===== config.mk =====
export PLATFORM = ihp-sg13g2
export DESIGN_NAME = xor_parity_frame
export DESIGN_NICKNAME = d
export VERILOG_FILES = /design/src/rtl/xor_parity_pkg.sv /design/src/rtl/xor_gate.sv /design/src/rtl/xor_parity_frame.sv
export SDC_FILE = /design/constraint.sdc
export NUM_CORES = 1
export LEC_CHECK = 0
export BUFFER_PORTS_ARGS = -buffer_cell sg13g2_buf_2
export CORE_AREA = 18 18 81 84
export DETAILED_ROUTE_END_ITERATION = 8
export DIE_AREA = 0 0 99 102
export SYNTH_ARGS = -nofsm -noshare
export SYNTH_HDL_FRONTEND = slang
export SYNTH_HIERARCHICAL = 1
export SYNTH_SLANG_ARGS = --single-unit

===== constraint.sdc =====
create_clock -name clk -period 1.87 [get_ports clk]
set_clock_uncertainty 0.05 [all_clocks]
set_input_delay 0 -clock clk [delete_from_list [all_inputs] [get_ports clk]]
set_output_delay 0 -clock clk [all_outputs]
set_load 0.005 [all_outputs]

===== src/rtl/xor_parity_pkg.sv =====
// Shared types and constants for the serial parity frame checker.
package xor_parity_pkg;

  typedef enum logic [1:0] {
    S_IDLE   = 2'd0,
    S_DATA   = 2'd1,
    S_PARITY = 2'd2,
    S_DONE   = 2'd3
  } state_t;

  localparam int                  ERRCNT_W   = 8;
  localparam logic [ERRCNT_W-1:0] ERRCNT_MAX = 8'd255;

endpackage


===== src/rtl/xor_gate.sv =====
// Two-input XOR cell from the shared standard-cell wrapper library.
module xor_gate (
  input  logic a,
  input  logic b,
  output logic y
);

  assign y = a ^ b;

endmodule


===== src/rtl/xor_parity_frame.sv =====
// Serial frame parity checker: DATA_BITS data bits then one parity bit.
// Define XOR_PARITY_ERRCNT_EN to add the saturating err_cnt output.
//
// state    | meaning
// S_IDLE   | waiting for start, results from last frame held
// S_DATA   | accumulating data bits into acc
// S_PARITY | waiting for the received parity bit
// S_DONE   | par/err valid until done_ack
module xor_parity_frame
  import xor_parity_pkg::*;
#(
  parameter int DATA_BITS = 8,
  parameter bit ODD       = 1'b0
) (
  input  logic                clk,
  input  logic                rst,
  input  logic                start,
  input  logic                din,
  input  logic                din_valid,
  input  logic                done_ack,
  output logic                din_ready,
  output logic                par,
  output logic                err,
  output logic                done,
  output logic                busy
`ifdef XOR_PARITY_ERRCNT_EN
  ,
  output logic [ERRCNT_W-1:0] err_cnt
`endif
);

  localparam int               CNT_W    = $clog2(DATA_BITS) + 1;
  localparam logic [CNT_W-1:0] CNT_LAST = CNT_W'(DATA_BITS - 1);

  state_t           state_q;
  state_t           state_d;
  logic [CNT_W-1:0] cnt_q;
  logic             acc_q;
  logic             acc_nxt;
  logic             xfer;

  assign xfer = din_valid & din_ready;

  // Shared by the data accumulate and the parity compare.
  xor_gate u_xor (
    .a (acc_q),
    .b (din),
    .y (acc_nxt)
  );

  always_ff @(posedge clk) begin
    if (rst) state_q <= S_IDLE;
    else     state_q <= state_d;
  end

  always_comb begin
    state_d = state_q;
    case (state_q)
      S_IDLE:   if (start)                      state_d = S_DATA;
      S_DATA:   if (xfer && (cnt_q == CNT_LAST)) state_d = S_PARITY;
      S_PARITY: if (xfer)                       state_d = S_DONE;
      S_DONE:   if (done_ack)                   state_d = S_IDLE;
      default:                                  state_d = S_IDLE;
    endcase
  end

  always_comb begin
    din_ready = (state_q == S_DATA) || (state_q == S_PARITY);
    done      = (state_q == S_DONE);
    busy      = (state_q != S_IDLE);
  end

  always_ff @(posedge clk) begin
    if (rst) begin
      acc_q <= 1'b0;
      cnt_q <= '0;
      par   <= 1'b0;
      err   <= 1'b0;
    end else begin
      case (state_q)
        S_IDLE: begin
          if (start) begin
            acc_q <= 1'b0;
            cnt_q <= '0;
          end
        end
        S_DATA: begin
          if (xfer) begin
            acc_q <= acc_nxt;
            cnt_q <= cnt_q + CNT_W'(1);
          end
        end
        S_PARITY: begin
          if (xfer) begin
            par <= acc_q ^ ODD;
            err <= acc_nxt ^ ODD;
          end
        end
        default: ;
      endcase
    end
  end

`ifdef XOR_PARITY_ERRCNT_EN
  always_ff @(posedge clk) begin
    if (rst) begin
      err_cnt <= '0;
    end else if ((state_q == S_PARITY) && xfer && (acc_nxt ^ ODD)
                 && (err_cnt != ERRCNT_MAX)) begin
      err_cnt <= err_cnt + ERRCNT_W'(1);
    end
  end
`endif

endmodule


; Word level (Yosys, flattened, before mapping)
; Index checks and enable logic that the tools add are counted.
[totals]
latch_bits = 0
reg_bits = 9
rom_bits = 0
out_inout_bits = 5
ram_bits = 0
memories = 0
[classes]
n_eq_ne = 9
n_div = 0
muxes = 11
n_lt_le_gt_ge = 0
n_shift = 0
reduce_logical = 8
add_sub_neg = 1
n_mul = 0
bitwise = 2
[op_table]
columns = op, n
row1 = $ne 2x2->1 const B, 5
row2 = $mux 2, 4
row3 = $mux 4, 2
row4 = $pmux 2 s4, 1
row5 = $pmux 4 s2, 1
row6 = $add 4x1->4 const B, 1
row7 = $eq 2x2->1 const B, 2
row8 = $eq 4x3->1 const B, 1
row9 = $reduce_and 4->1, 1
row10 = $reduce_bool 2->1, 2
row11 = $reduce_and 3->1, 1
row12 = $eq 2x1->1 const B, 1
row13 = $logic_not 2->1, 1
row14 = $mux 1, 2
row15 = $pmux 1 s2, 1
row16 = $reduce_and 2->1, 1
row17 = $and 1x1->1, 1
row18 = $logic_and 1x1->1, 1
row19 = $logic_or 1x1->1, 1
row20 = $xor 1x1->1, 1

; Longest topological paths before layout
; Gate-level depths: netlist of the first run.
[logic_depth]
word_depth = 6
depth_mapped = 4
depth_no_buf = 4

; Cells and area by module
; Netlist of the first run, hierarchy kept.
[modules_own_cells]
columns = module, cells_each, seq_area_each_um2, instances, area_per_inst_um2
row1 = xor_parity_frame, 55, 440.9, 1, 872.7
row2 = xor_gate, 1, 0.0, 1, 14.5

; Worst setup path after synthesis of the first run
; OpenSTA, ideal clock, no wires.
[synth_path]
path_kind = reg-to-reg
start = register state_q[0]
end = register cnt_q[2]
setup_time_ns = 0.121
required_ns = 1.699
arrival_ns = 0.639
setup_slack_ns = 1.060
path_stages_with_launch = 5
synth_period_minus_slack_ns = 0.810
cell_sequence = dfrbpq_1 > mux2_2 > nand4_1 > xor2_1 > nor2_1
[synth_between]
elab_chain_len = 5
[synth_rtl]
columns = element, line
row1 = "start, declared", xor_parity_frame.sv:35  ; state_t state_q;
row2 = "start signal, assigned", xor_parity_frame.sv:53  ; else state_q <= state_d;
row3 = $eq 2x1->1 / $eq 2x2->1 (equally long branches), "xor_parity_frame.sv:68, xor_parity_frame.sv:80"
row4 = $logic_or 1x1->1, xor_parity_frame.sv:68  ; din_ready = (state_q == S_DATA) || (state_q == S_PARITY);
row5 = $and 1x1->1, xor_parity_frame.sv:42  ; assign xfer = din_valid & din_ready;
row6 = $ne 2x2->1 (no source line), --
row7 = $reduce_and 3->1 (no source line), --
row8 = "end signal, assigned", xor_parity_frame.sv:90  ; cnt_q <= cnt_q + CNT_W'(1);
row9 = "end, declared", xor_parity_frame.sv:37  ; logic [CNT_W-1:0] cnt_q;
; Several ways; a longest one is shown, not always the timed one.
; A chain may end at the register's enable or synchronous reset.

; Final worst setup path of the first run
[layout_path]
start = register state_q[0]
end = register acc_q
[layout_between]
elab_chain_len = 5
[layout_rtl]
columns = element, line
row1 = $eq 2x1->1 / $eq 2x2->1 (equally long branches), "xor_parity_frame.sv:68, xor_parity_frame.sv:80"
row2 = $logic_or 1x1->1, xor_parity_frame.sv:68
row3 = $and 1x1->1, xor_parity_frame.sv:42
row4 = $ne 2x2->1 (no source line), --
row5 = $reduce_and 3->1 (no source line), --
row6 = "end signal, assigned", xor_parity_frame.sv:89  ; acc_q <= acc_nxt;
row7 = "end, declared", xor_parity_frame.sv:38  ; logic acc_q;
; Several ways; a longest one is shown, not always the timed one.

==> results of run 1 <==
## stage by stage
step                      setup slack (ns)  util [%]  std cells  power [µW]
final                                0.962      27.2         80         371
after global routing                 0.850      27.2         80         390
after CTS                            0.954      27.2         80         376
after detailed placement             0.976      26.0         75         298
after global placement               0.998      26.0         75         298
after floorplan                       1.06         -         64         286
## registers in the layout, indices dropped and copies added (netlist names)
name     count
state_q      2
acc_q        1
err          1
cnt_q        4
par          1
## per-layer routing
| metal | up-vias | GRT usage, % | routed length (µm) |
|---|---|---|---|
| Metal5 | - | 0 | 0 |
| Metal4 | 0 | 0 | 39 |
| Metal3 | 7 | 3.38 | 576 |
| Metal1 | 239 | - | - |
| Metal2 | 178 | 6.16 | 894 |
## final timing paths
check,cells after the start,endpoint,start,slack [ns]
worst min register to register,2,err,err,0.26
worst max-delay path,4,acc_q,state_q[0],0.96
worst min-delay path,3,acc_q,din_valid,0.02
worst max register to register,4,acc_q,state_q[0],0.96
## synthesized netlist by cell type, types with 2 or more instances
library cell,n,area [µm²]
dfrbpq_1,9,441
a21oi_1,6,54.4
o21ai_1,8,72.6
a21o_1,2,25.4
nand4_1,2,21.8
nor2_1,3,21.8
inv_1,3,16.3
nand3_1,2,18.1
nand2b_1,2,18.1
xor2_1,3,43.5
nand2_1,6,43.5
## worst max-delay path, delay by kind of cell, from the launching register on
family / cells / cell delay (ns)
buf+inv: 2 / 0.31
flops: 1 / 0.22
compound gates: 1 / 0.09
simple gates: 1 / 0.12
## cell type report
cell class | instances | share of cell area (%)
clock buffers | 3 | 2.49
clock inverters | 1 | 0.498
inverters | 3 | 1.50
multi-input cells | 42 | 38.0
flip-flops and latches | 9 | 40.4
tie cells | 9 | 5.98
repair buffers | 13 | 11.1
## what timing repair did
item	in CTS	in global routing
endpoints found under the hold margin	6	0
hold buffers	1	0
gates resized for setup	0	0
## power by group through the flow
stage	Clock, µW	Sequential (µW)	Combinational (µW)
2_1_floorplan	0	269	16.4
3_3_place_gp	0	270	27.7
3_5_place_dp	0	270	27.7
4_1_cts	81.6	265	29.0
5_1_grt	92.3	265	32.5
6_report	76.5	265	29.2
## logic make-up after synthesis
logic type / count (synthesis) / synth area share (%)
other cells: 1 / 0.818
compound gates: 17 / 18.4
simple gates: 20 / 19.6
xor+xnor: 4 / 6.54
flops: 9 / 49.7
buf+inv: 4 / 2.66
mux: 1 / 2.25
==> flow_metrics.tcl, run 1 <==
set metrics [dict create \
    power.internal_uw 310 \
    antennaDiodeCount 0 \
    hpwl_um 1230 \
    final_cell_area_um2 1090 \
    synth-seq-cells 9 \
    dr_total_vias 424 \
    largest_driver_fanout_on_the_critical_path 7 \
    run_status "finished clean" \
    drt.antenna.violating_nets 0 \
    crit_chain "buf_1 -> buf_1 -> nand4_1 -> a21oi_1" \
    clock_tree.htree_level_count 1 \
    n_tap_cell 0 \
    critPathRequiredTime_ns 1.86 \
    clock_tree_from_tritoncts "built" \
    net_count_of_the_finished_layout 87 \
    cts_made_buffers 3 \
    postCtsSetupRepairBufs 0 \
    vdd.ir_drop.worst_mv 1.48 \
    clk_root_buffer_cell "buf_2" \
    avgRoutedWirePerCell_um 18.9 \
    critPathArrivalTime_ns 0.90 \
    worstSetupEndpointType "register" \
    slew_headroom_pct 94.3 \
    total_area_of_sequential_cells_um2 441 \
    grt_pass1_vias 431 \
    setup_violations 0 \
    fillers 286 \
    drv_slew 0 \
    netlist_area_um2 887 \
    layout_commonest_cell "buf_2" \
    die-width_um 99 \
    synthesis.yosys.warnings 4 \
    max-clock-path-buffers 2 \
    post_route_setup_tns_ns 0 \
    synth.avg_cell_area_um2 15.8 \
    cellPowerDensity_nw_per_um2 340 \
    hold_viol_final 0 \
    die_area_um2 10100 \
    multi_input_area_um2 415 \
    cts_num_sinks 9 \
    vias_per_cell 5.30 \
    fin_crit_ns 0.908 \
    critPathKind "reg -> reg" \
    maximum_number_of_pins_on_one_net_before_global_route_repair 9 \
    path_clk_slew_ns 0.06 \
    final_cell_mix "13 x buf_2, 9 x dfrbpq_1, 9 x tiehi, 8 x o21ai_1" \
    synth_to_layout_area_growth_pct 23.1 \
    iteration_count_of_the_initial_detailed_routing_pass 4 \
    antenna_violations_before_repair 0 \
    ys_dominant_reg_cell "dfrbpq_1" \
    remaining_drc_errors 0 \
    placement.io_buffers 10 \
    postSynthCellCount 56 \
    grtUsageTotal_pct 2.32 \
    layout-drive-gt1-share_pct 17.5 \
    sw_frac_of_total_pct 16.4 \
    floorplan.io_pins 11 \
    die_height_um 102 \
    gr-total-overflow 0 \
    clock_power_share_pct 20.6 \
    yosysSeqAreaShare_pct 49.7 \
    tightest_slew_ns 0.144 \
    fmax_ghz 1.10 \
    master_of_the_slowest_instance_on_the_critical_path "dfrbpq_1" \
    dpl_cell_area_um2 1040 \
    core_region_area_um2 4010 \
    worstSkewPairLatency_ns 0.16 \
    leakage_uw 0.184 \
    max_cap_viol_count 0 \
    total_switching_power_uw 60.9 \
    hold_path_class "in -> reg" \
    gp_congestion 0.439 \
    cp-start-kind "register" \
    yosys.cell_types.count 21 \
    power_frac_comb_pct 7.9 \
    wl_final_um 1510 \
    initial_core_utilization_pct 22.1 \
    setup_repair_after_global_routing_missed_its_margin "no" \
    std_cell_rows 17 \
    timing.critical_path.mode_cell "buf_1" \
    drv_fanout 0 \
    drt_iter0_markers 37 \
    grt_first_pass_wirelength_um 2450 \
    sequentialPowerShare_pct 71.5 \
    critical_path.max_stage_delay_ns 0.22 \
    post-route-period-util_pct 48.6 \
    fin_hold_ws_ns 0.0186 \
]
Note: power is estimated with default switching activity, not from simulation.
==> run 2: changes to the inputs <==
==> constraint.sdc (replaced) <==
create_clock -name clk -period 0.9 [get_ports clk]
set_clock_uncertainty 0.05 [all_clocks]
set_input_delay 0 -clock clk [delete_from_list [all_inputs] [get_ports clk]]
set_output_delay 0 -clock clk [all_outputs]
set_load 0.005 [all_outputs]
==> run 2 against run 1 <==
Combinational power increased by 140%; routed wire length increased by 1.3%; via count increased by 0.47%; fmax increased by 10%; cell count increased by 5.0%; critical path type unchanged.
==> flow_metrics.tcl, run 2 (synthesis gave the netlist of run 1 again) <==
set metrics [dict create \
    tightest_slew_ns 0.139 \
    total_area_of_sequential_cells_um2 441 \
    cp-start-kind "register" \
    clock_tree_from_tritoncts "built" \
    fillers 297 \
    iteration_count_of_the_initial_detailed_routing_pass 4 \
    leakage_uw 0.179 \
    slew_headroom_pct 94.4 \
    path_clk_slew_ns 0.05 \
    hold_path_class "in -> reg" \
    timing.reg2reg.setup_slack_ns 0.07 \
    core_region_area_um2 4010 \
    grt_first_pass_wirelength_um 2590 \
    cts_made_buffers 3 \
    std_cell_rows 17 \
    critPathKind "reg -> reg" \
    clk_root_buffer_cell "buf_2" \
    top_register "cnt_q" \
    total_switching_power_uw 126 \
    power.internal_uw 649 \
    highest_layer "Metal4" \
    n_tap_cell 0 \
    ff2ff_path_depth 4 \
    clock_power_share_pct 20.2 \
    avgRoutedWirePerCell_um 18.2 \
    gp_congestion 0.439 \
    antenna_violations_before_repair 0 \
    maximum_number_of_pins_on_one_net_before_global_route_repair 9 \
    cellPowerDensity_nw_per_um2 685 \
    critPathRequiredTime_ns 0.89 \
    remaining_drc_errors 0 \
    fin_crit_ns 0.826 \
    synth_to_layout_area_growth_pct 27.6 \
    design_power_total_uw 775 \
    die_height_um 102 \
    post_route_setup_tns_ns 0 \
    detail_route.wirelength.metal2_um 917 \
    grt_pass1_vias 476 \
    postCtsSetupRepairBufs 0 \
    dr_total_vias 426 \
    metal4_layer_wire_length_in_the_routed_design_um 49 \
    power_frac_comb_pct 8.9 \
    hp-start "din_valid" \
    worstSetupEndpointType "register" \
    hold_end "acc_q" \
    vdd.ir_drop.worst_mv 2.44 \
    vias_per_cell 5.07 \
    grtUsageTotal_pct 2.44 \
    max-clock-path-buffers 2 \
    largest_reg_flops 4 \
    wl_final_um 1530 \
    hold_viol_final 0 \
    setup_violations 0 \
    multi_input_area_um2 415 \
    die_area_um2 10100 \
    initial_core_utilization_pct 22.1 \
    layout-drive-gt1-share_pct 20.2 \
    setup_repair_after_global_routing_missed_its_margin "yes" \
    drt.antenna.violating_nets 0 \
    die-width_um 99 \
    cts_num_sinks 9 \
    largest_driver_fanout_on_the_critical_path 3 \
    top_regs "cnt_q (4), state_q (2)" \
    r2r-end "cnt_q[2]" \
    critPathArrivalTime_ns 0.82 \
    hold_depth 3 \
    drt_iter0_markers 38 \
    clock_tree.htree_level_count 1 \
    sequentialPowerShare_pct 70.9 \
    fmax_ghz 1.21 \
    metal3RoutedLength_um 563 \
    post-route-period-util_pct 91.8 \
    worstSkewPairLatency_ns 0.16 \
    drv_slew 0 \
    hpwl_um 1270 \
    antennaDiodeCount 0 \
    floorplan.io_pins 11 \
    placement.io_buffers 10 \
    run_status "finished clean" \
    drv_fanout 0 \
    max_cap_viol_count 0 \
    reg2reg_from "state_q[0]" \
    final_cell_mix "15 x buf_2, 9 x dfrbpq_1, 9 x tiehi, 8 x o21ai_1" \
    gr-total-overflow 0 \
    net_count_of_the_finished_layout 91 \
    layout_commonest_cell "buf_2" \
    sw_frac_of_total_pct 16.2 \
]
==> run 2: how the worst max path moves through the flow <==
stage | slack, ns | startpoint | to | cells past startpoint
global placement | 0.07 | state_q[0] | acc_q | 4
CTS | 0.03 | state_q[0] | acc_q | 4
finish | 0.07 | state_q[0] | cnt_q[2] | 4
detailed placement | 0.05 | state_q[0] | acc_q | 4
global route | -0.0001 | state_q[0] | cnt_q[2] | 4
floorplan | 0.09 | state_q[0] | cnt_q[2] | 4
==> run 2: per-layer routing <==
| metal | up-vias | global-route usage (%) |
|---|---|---|
| Metal4 | 0 | 0 |
| Metal2 | 167 | 6.68 |
| Metal1 | 248 | - |
| Metal3 | 11 | 3.42 |
| Metal5 | - | 0 |
==> run 2: critical path, cell delays in order, from the launching register on <==
cell and delay [ns]:
dfrbpq_1 0.20, mux2_2 0.16, nand4_1 0.13, xor2_1 0.12
nor2_1 0.05
==> run 2: power by group through the flow <==
stage               registers, µW  logic [µW]  clock network [µW]
floorplan                     560        34.2                   0
global placement              558        63.5                   0
detailed placement            559        63.5                   0
CTS                           549        66.4                 168
global route                  548        77.9                 184
finish                        550        68.7                 157
==> run 2: layout make-up <==
cell class                      count  share of cell area, %
Tie cell                            9                   5.77
Sequential cell                     9                   38.9
Inverter                            3                   1.44
Clock inverter                      1                  0.481
Timing Repair Buffer               17                   14.3
Clock buffer                        3                   2.40
Multi-Input combinational cell     42                   36.7
==> run 2: stage by stage <==
step,cells,setup WS [ns],cell area (µm²),utilization [%],hold slack [ns]
detailed placement,79,0.0536,1070,26.8,0.130
global placement,79,0.0749,1070,26.8,0.128
floorplan,64,0.0896,945,-,0.00272
global route,84,-0.000139,1130,28.2,0.0425
CTS,84,0.0295,1120,28.0,0.0207
finish,84,0.0739,1130,28.2,0.0216
==> run 2: repair_timing <==
action / CTS / global route
setup endpoints to repair: 0 / 5
hold endpoints to repair: 6 / 0
hold buffers: 1 / 0
gates resized for setup: 0 / 3
==> run 3: changes to the inputs <==
--- a/config.mk
+++ b/config.mk
@@ -9,6 +9,7 @@
 export CORE_AREA = 18 18 81 84
 export DETAILED_ROUTE_END_ITERATION = 8
 export DIE_AREA = 0 0 99 102
+export MAX_ROUTING_LAYER = Metal4
 export SYNTH_ARGS = -nofsm -noshare
 export SYNTH_HDL_FRONTEND = slang
 export SYNTH_HIERARCHICAL = 1
==> run 3 against run 2 <==
Sequential power about the same; via count down 0.70%; die area unchanged; worst hold slack better by 0.0010 ns; critical path depth unchanged; global-route usage up 0.93 points; critical endpoint unchanged; largest power group unchanged.
==> flow_metrics.tcl, run 3 (synthesis gave the netlist of run 1 again) <==
set metrics [dict create \
    power.internal_uw 650 \
    gp_congestion 0.544 \
    total_switching_power_uw 126 \
    die_height_um 102 \
    antenna_violations_before_repair 0 \
    hold_viol_final 0 \
    vdd.ir_drop.worst_mv 2.44 \
    fillers 297 \
    slew_headroom_pct 94.4 \
    largest_reg_flops 4 \
    clock_tree.htree_level_count 1 \
    place.detailed.instances 79 \
    gr-total-overflow 0 \
    path_clk_slew_ns 0.05 \
    maximum_number_of_pins_on_one_net_before_global_route_repair 9 \
    sw_frac_of_total_pct 16.2 \
    top_register "cnt_q" \
    multi_input_area_um2 415 \
    critPathRequiredTime_ns 0.89 \
    clk_root_buffer_cell "buf_2" \
    die-width_um 99 \
    max-clock-path-buffers 2 \
    critPathArrivalTime_ns 0.82 \
    grt_pass1_vias 478 \
    hpwl_um 1270 \
    postCtsSetupRepairBufs 0 \
    grt_first_pass_wirelength_um 2600 \
    critPathKind "reg -> reg" \
    fin_cells 84 \
    cts_made_buffers 3 \
    core_region_area_um2 4010 \
    power_frac_comb_pct 8.9 \
    layout-drive-gt1-share_pct 20.2 \
    leakage_uw 0.179 \
    fmax_ghz 1.21 \
    setup_repair_after_global_routing_missed_its_margin "yes" \
    run_status "finished clean" \
    clock_power_share_pct 20.2 \
    n_tap_cell 0 \
    synth_to_layout_area_growth_pct 27.6 \
    post-route-period-util_pct 91.5 \
    drv_fanout 0 \
    cp-start-kind "register" \
    fin_crit_ns 0.824 \
    std_cell_rows 17 \
    cts_num_sinks 9 \
    initial_core_utilization_pct 22.1 \
    iteration_count_of_the_initial_detailed_routing_pass 4 \
    cellPowerDensity_nw_per_um2 685 \
    dr_total_vias 423 \
    total_area_of_sequential_cells_um2 441 \
    remaining_drc_errors 0 \
    drv_slew 0 \
    top_regs "cnt_q (4), state_q (2)" \
    die_area_um2 10100 \
    hold_path_class "in -> reg" \
    antennaDiodeCount 0 \
    setup_violations 0 \
    net_count_of_the_finished_layout 91 \
    sequentialPowerShare_pct 70.9 \
    largest_driver_fanout_on_the_critical_path 3 \
    tightest_slew_ns 0.139 \
    worstSetupEndpointType "register" \
    max_cap_viol_count 0 \
    clock_tree_from_tritoncts "built" \
    floorplan.io_pins 11 \
    wl_final_um 1520 \
    layout_commonest_cell "buf_2" \
    avgRoutedWirePerCell_um 18.1 \
    finalCoreUtilization_pct 28.2 \
    placement.io_buffers 10 \
    final_cell_mix "15 x buf_2, 9 x dfrbpq_1, 9 x tiehi, 8 x o21ai_1" \
    drt_iter0_markers 37 \
    drt.antenna.violating_nets 0 \
    grtUsageTotal_pct 3.37 \
    worstSkewPairLatency_ns 0.16 \
    vias_per_cell 5.04 \
]
run 3: cell counts in the layout (fill, tap and decap cells not counted):
Identical to the previous run, type by type.
run 3: cell type report:
type / count / share of cell area (%)
clock buffer: 3 / 2.40
clock inverter: 1 / 0.481
inverter: 3 / 1.44
multi-input combinational: 42 / 36.7
sequential: 9 / 38.9
tie: 9 / 5.77
timing repair buffer: 17 / 14.3
run 3: stage by stage:
| stage | cell area, µm² | hold WS (ns) | setup WS (ns) | total power [µW] | setup TNS (ns) |
|---|---|---|---|---|---|
| 2_1_floorplan | 945 | 0.00272 | 0.0896 | 594 | 0 |
| 3_3_place_gp | 1070 | 0.128 | 0.0749 | 622 | 0 |
| 3_5_place_dp | 1070 | 0.130 | 0.0536 | 622 | 0 |
| 4_1_cts | 1120 | 0.0207 | 0.0295 | 784 | 0 |
| 5_1_grt | 1130 | 0.0425 | -0.000139 | 810 | -0.000139 |
| 6_report | 1130 | 0.0226 | 0.0764 | 775 | 0 |
run 3: critical path, cell delays in order (launching register included):
cell and delay, ns:
dfrbpq_1 0.20, mux2_2 0.16, nand4_1 0.12, xor2_1 0.12, nor2_1 0.05
run 3: path summary, 6_finish.rpt:
kind                            startpoint  cells past startpoint       end  slack, ns
worst min-delay path             din_valid                      3     acc_q       0.02
worst max register to register  state_q[0]                      4  cnt_q[2]       0.08
worst min register to register         err                      2       err       0.26
worst max-delay path            state_q[0]                      4  cnt_q[2]       0.08
run 3: layer usage:
metal | wire, µm | up-vias | global-route usage (%) | part of all wire, %
Metal1 | - | 248 | - | -
Metal2 | 914 | 164 | 6.68 | 60
Metal3 | 558 | 11 | 3.42 | 37
Metal4 | 48 | 0 | 0 | 3.2
Metal5 | 0 | - | - | 0
run 3: what timing repair did:
| item | 4_1_cts | 5_1_grt |
|---|---|---|
| endpoints found under the setup margin | 0 | 5 |
| hold buffers | 1 | 0 |
| gates resized for setup | 0 | 3 |
| endpoints found under the hold margin | 6 | 0 |
run 3: power groups by stage:
stage / sequential (µW) / clock, µW / combinational [µW]
6_report: 550 / 157 / 68.7
4_1_cts: 549 / 168 / 66.4
3_3_place_gp: 558 / 0 / 63.5
2_1_floorplan: 560 / 0 / 34.2
3_5_place_dp: 559 / 0 / 63.5
5_1_grt: 548 / 184 / 77.9
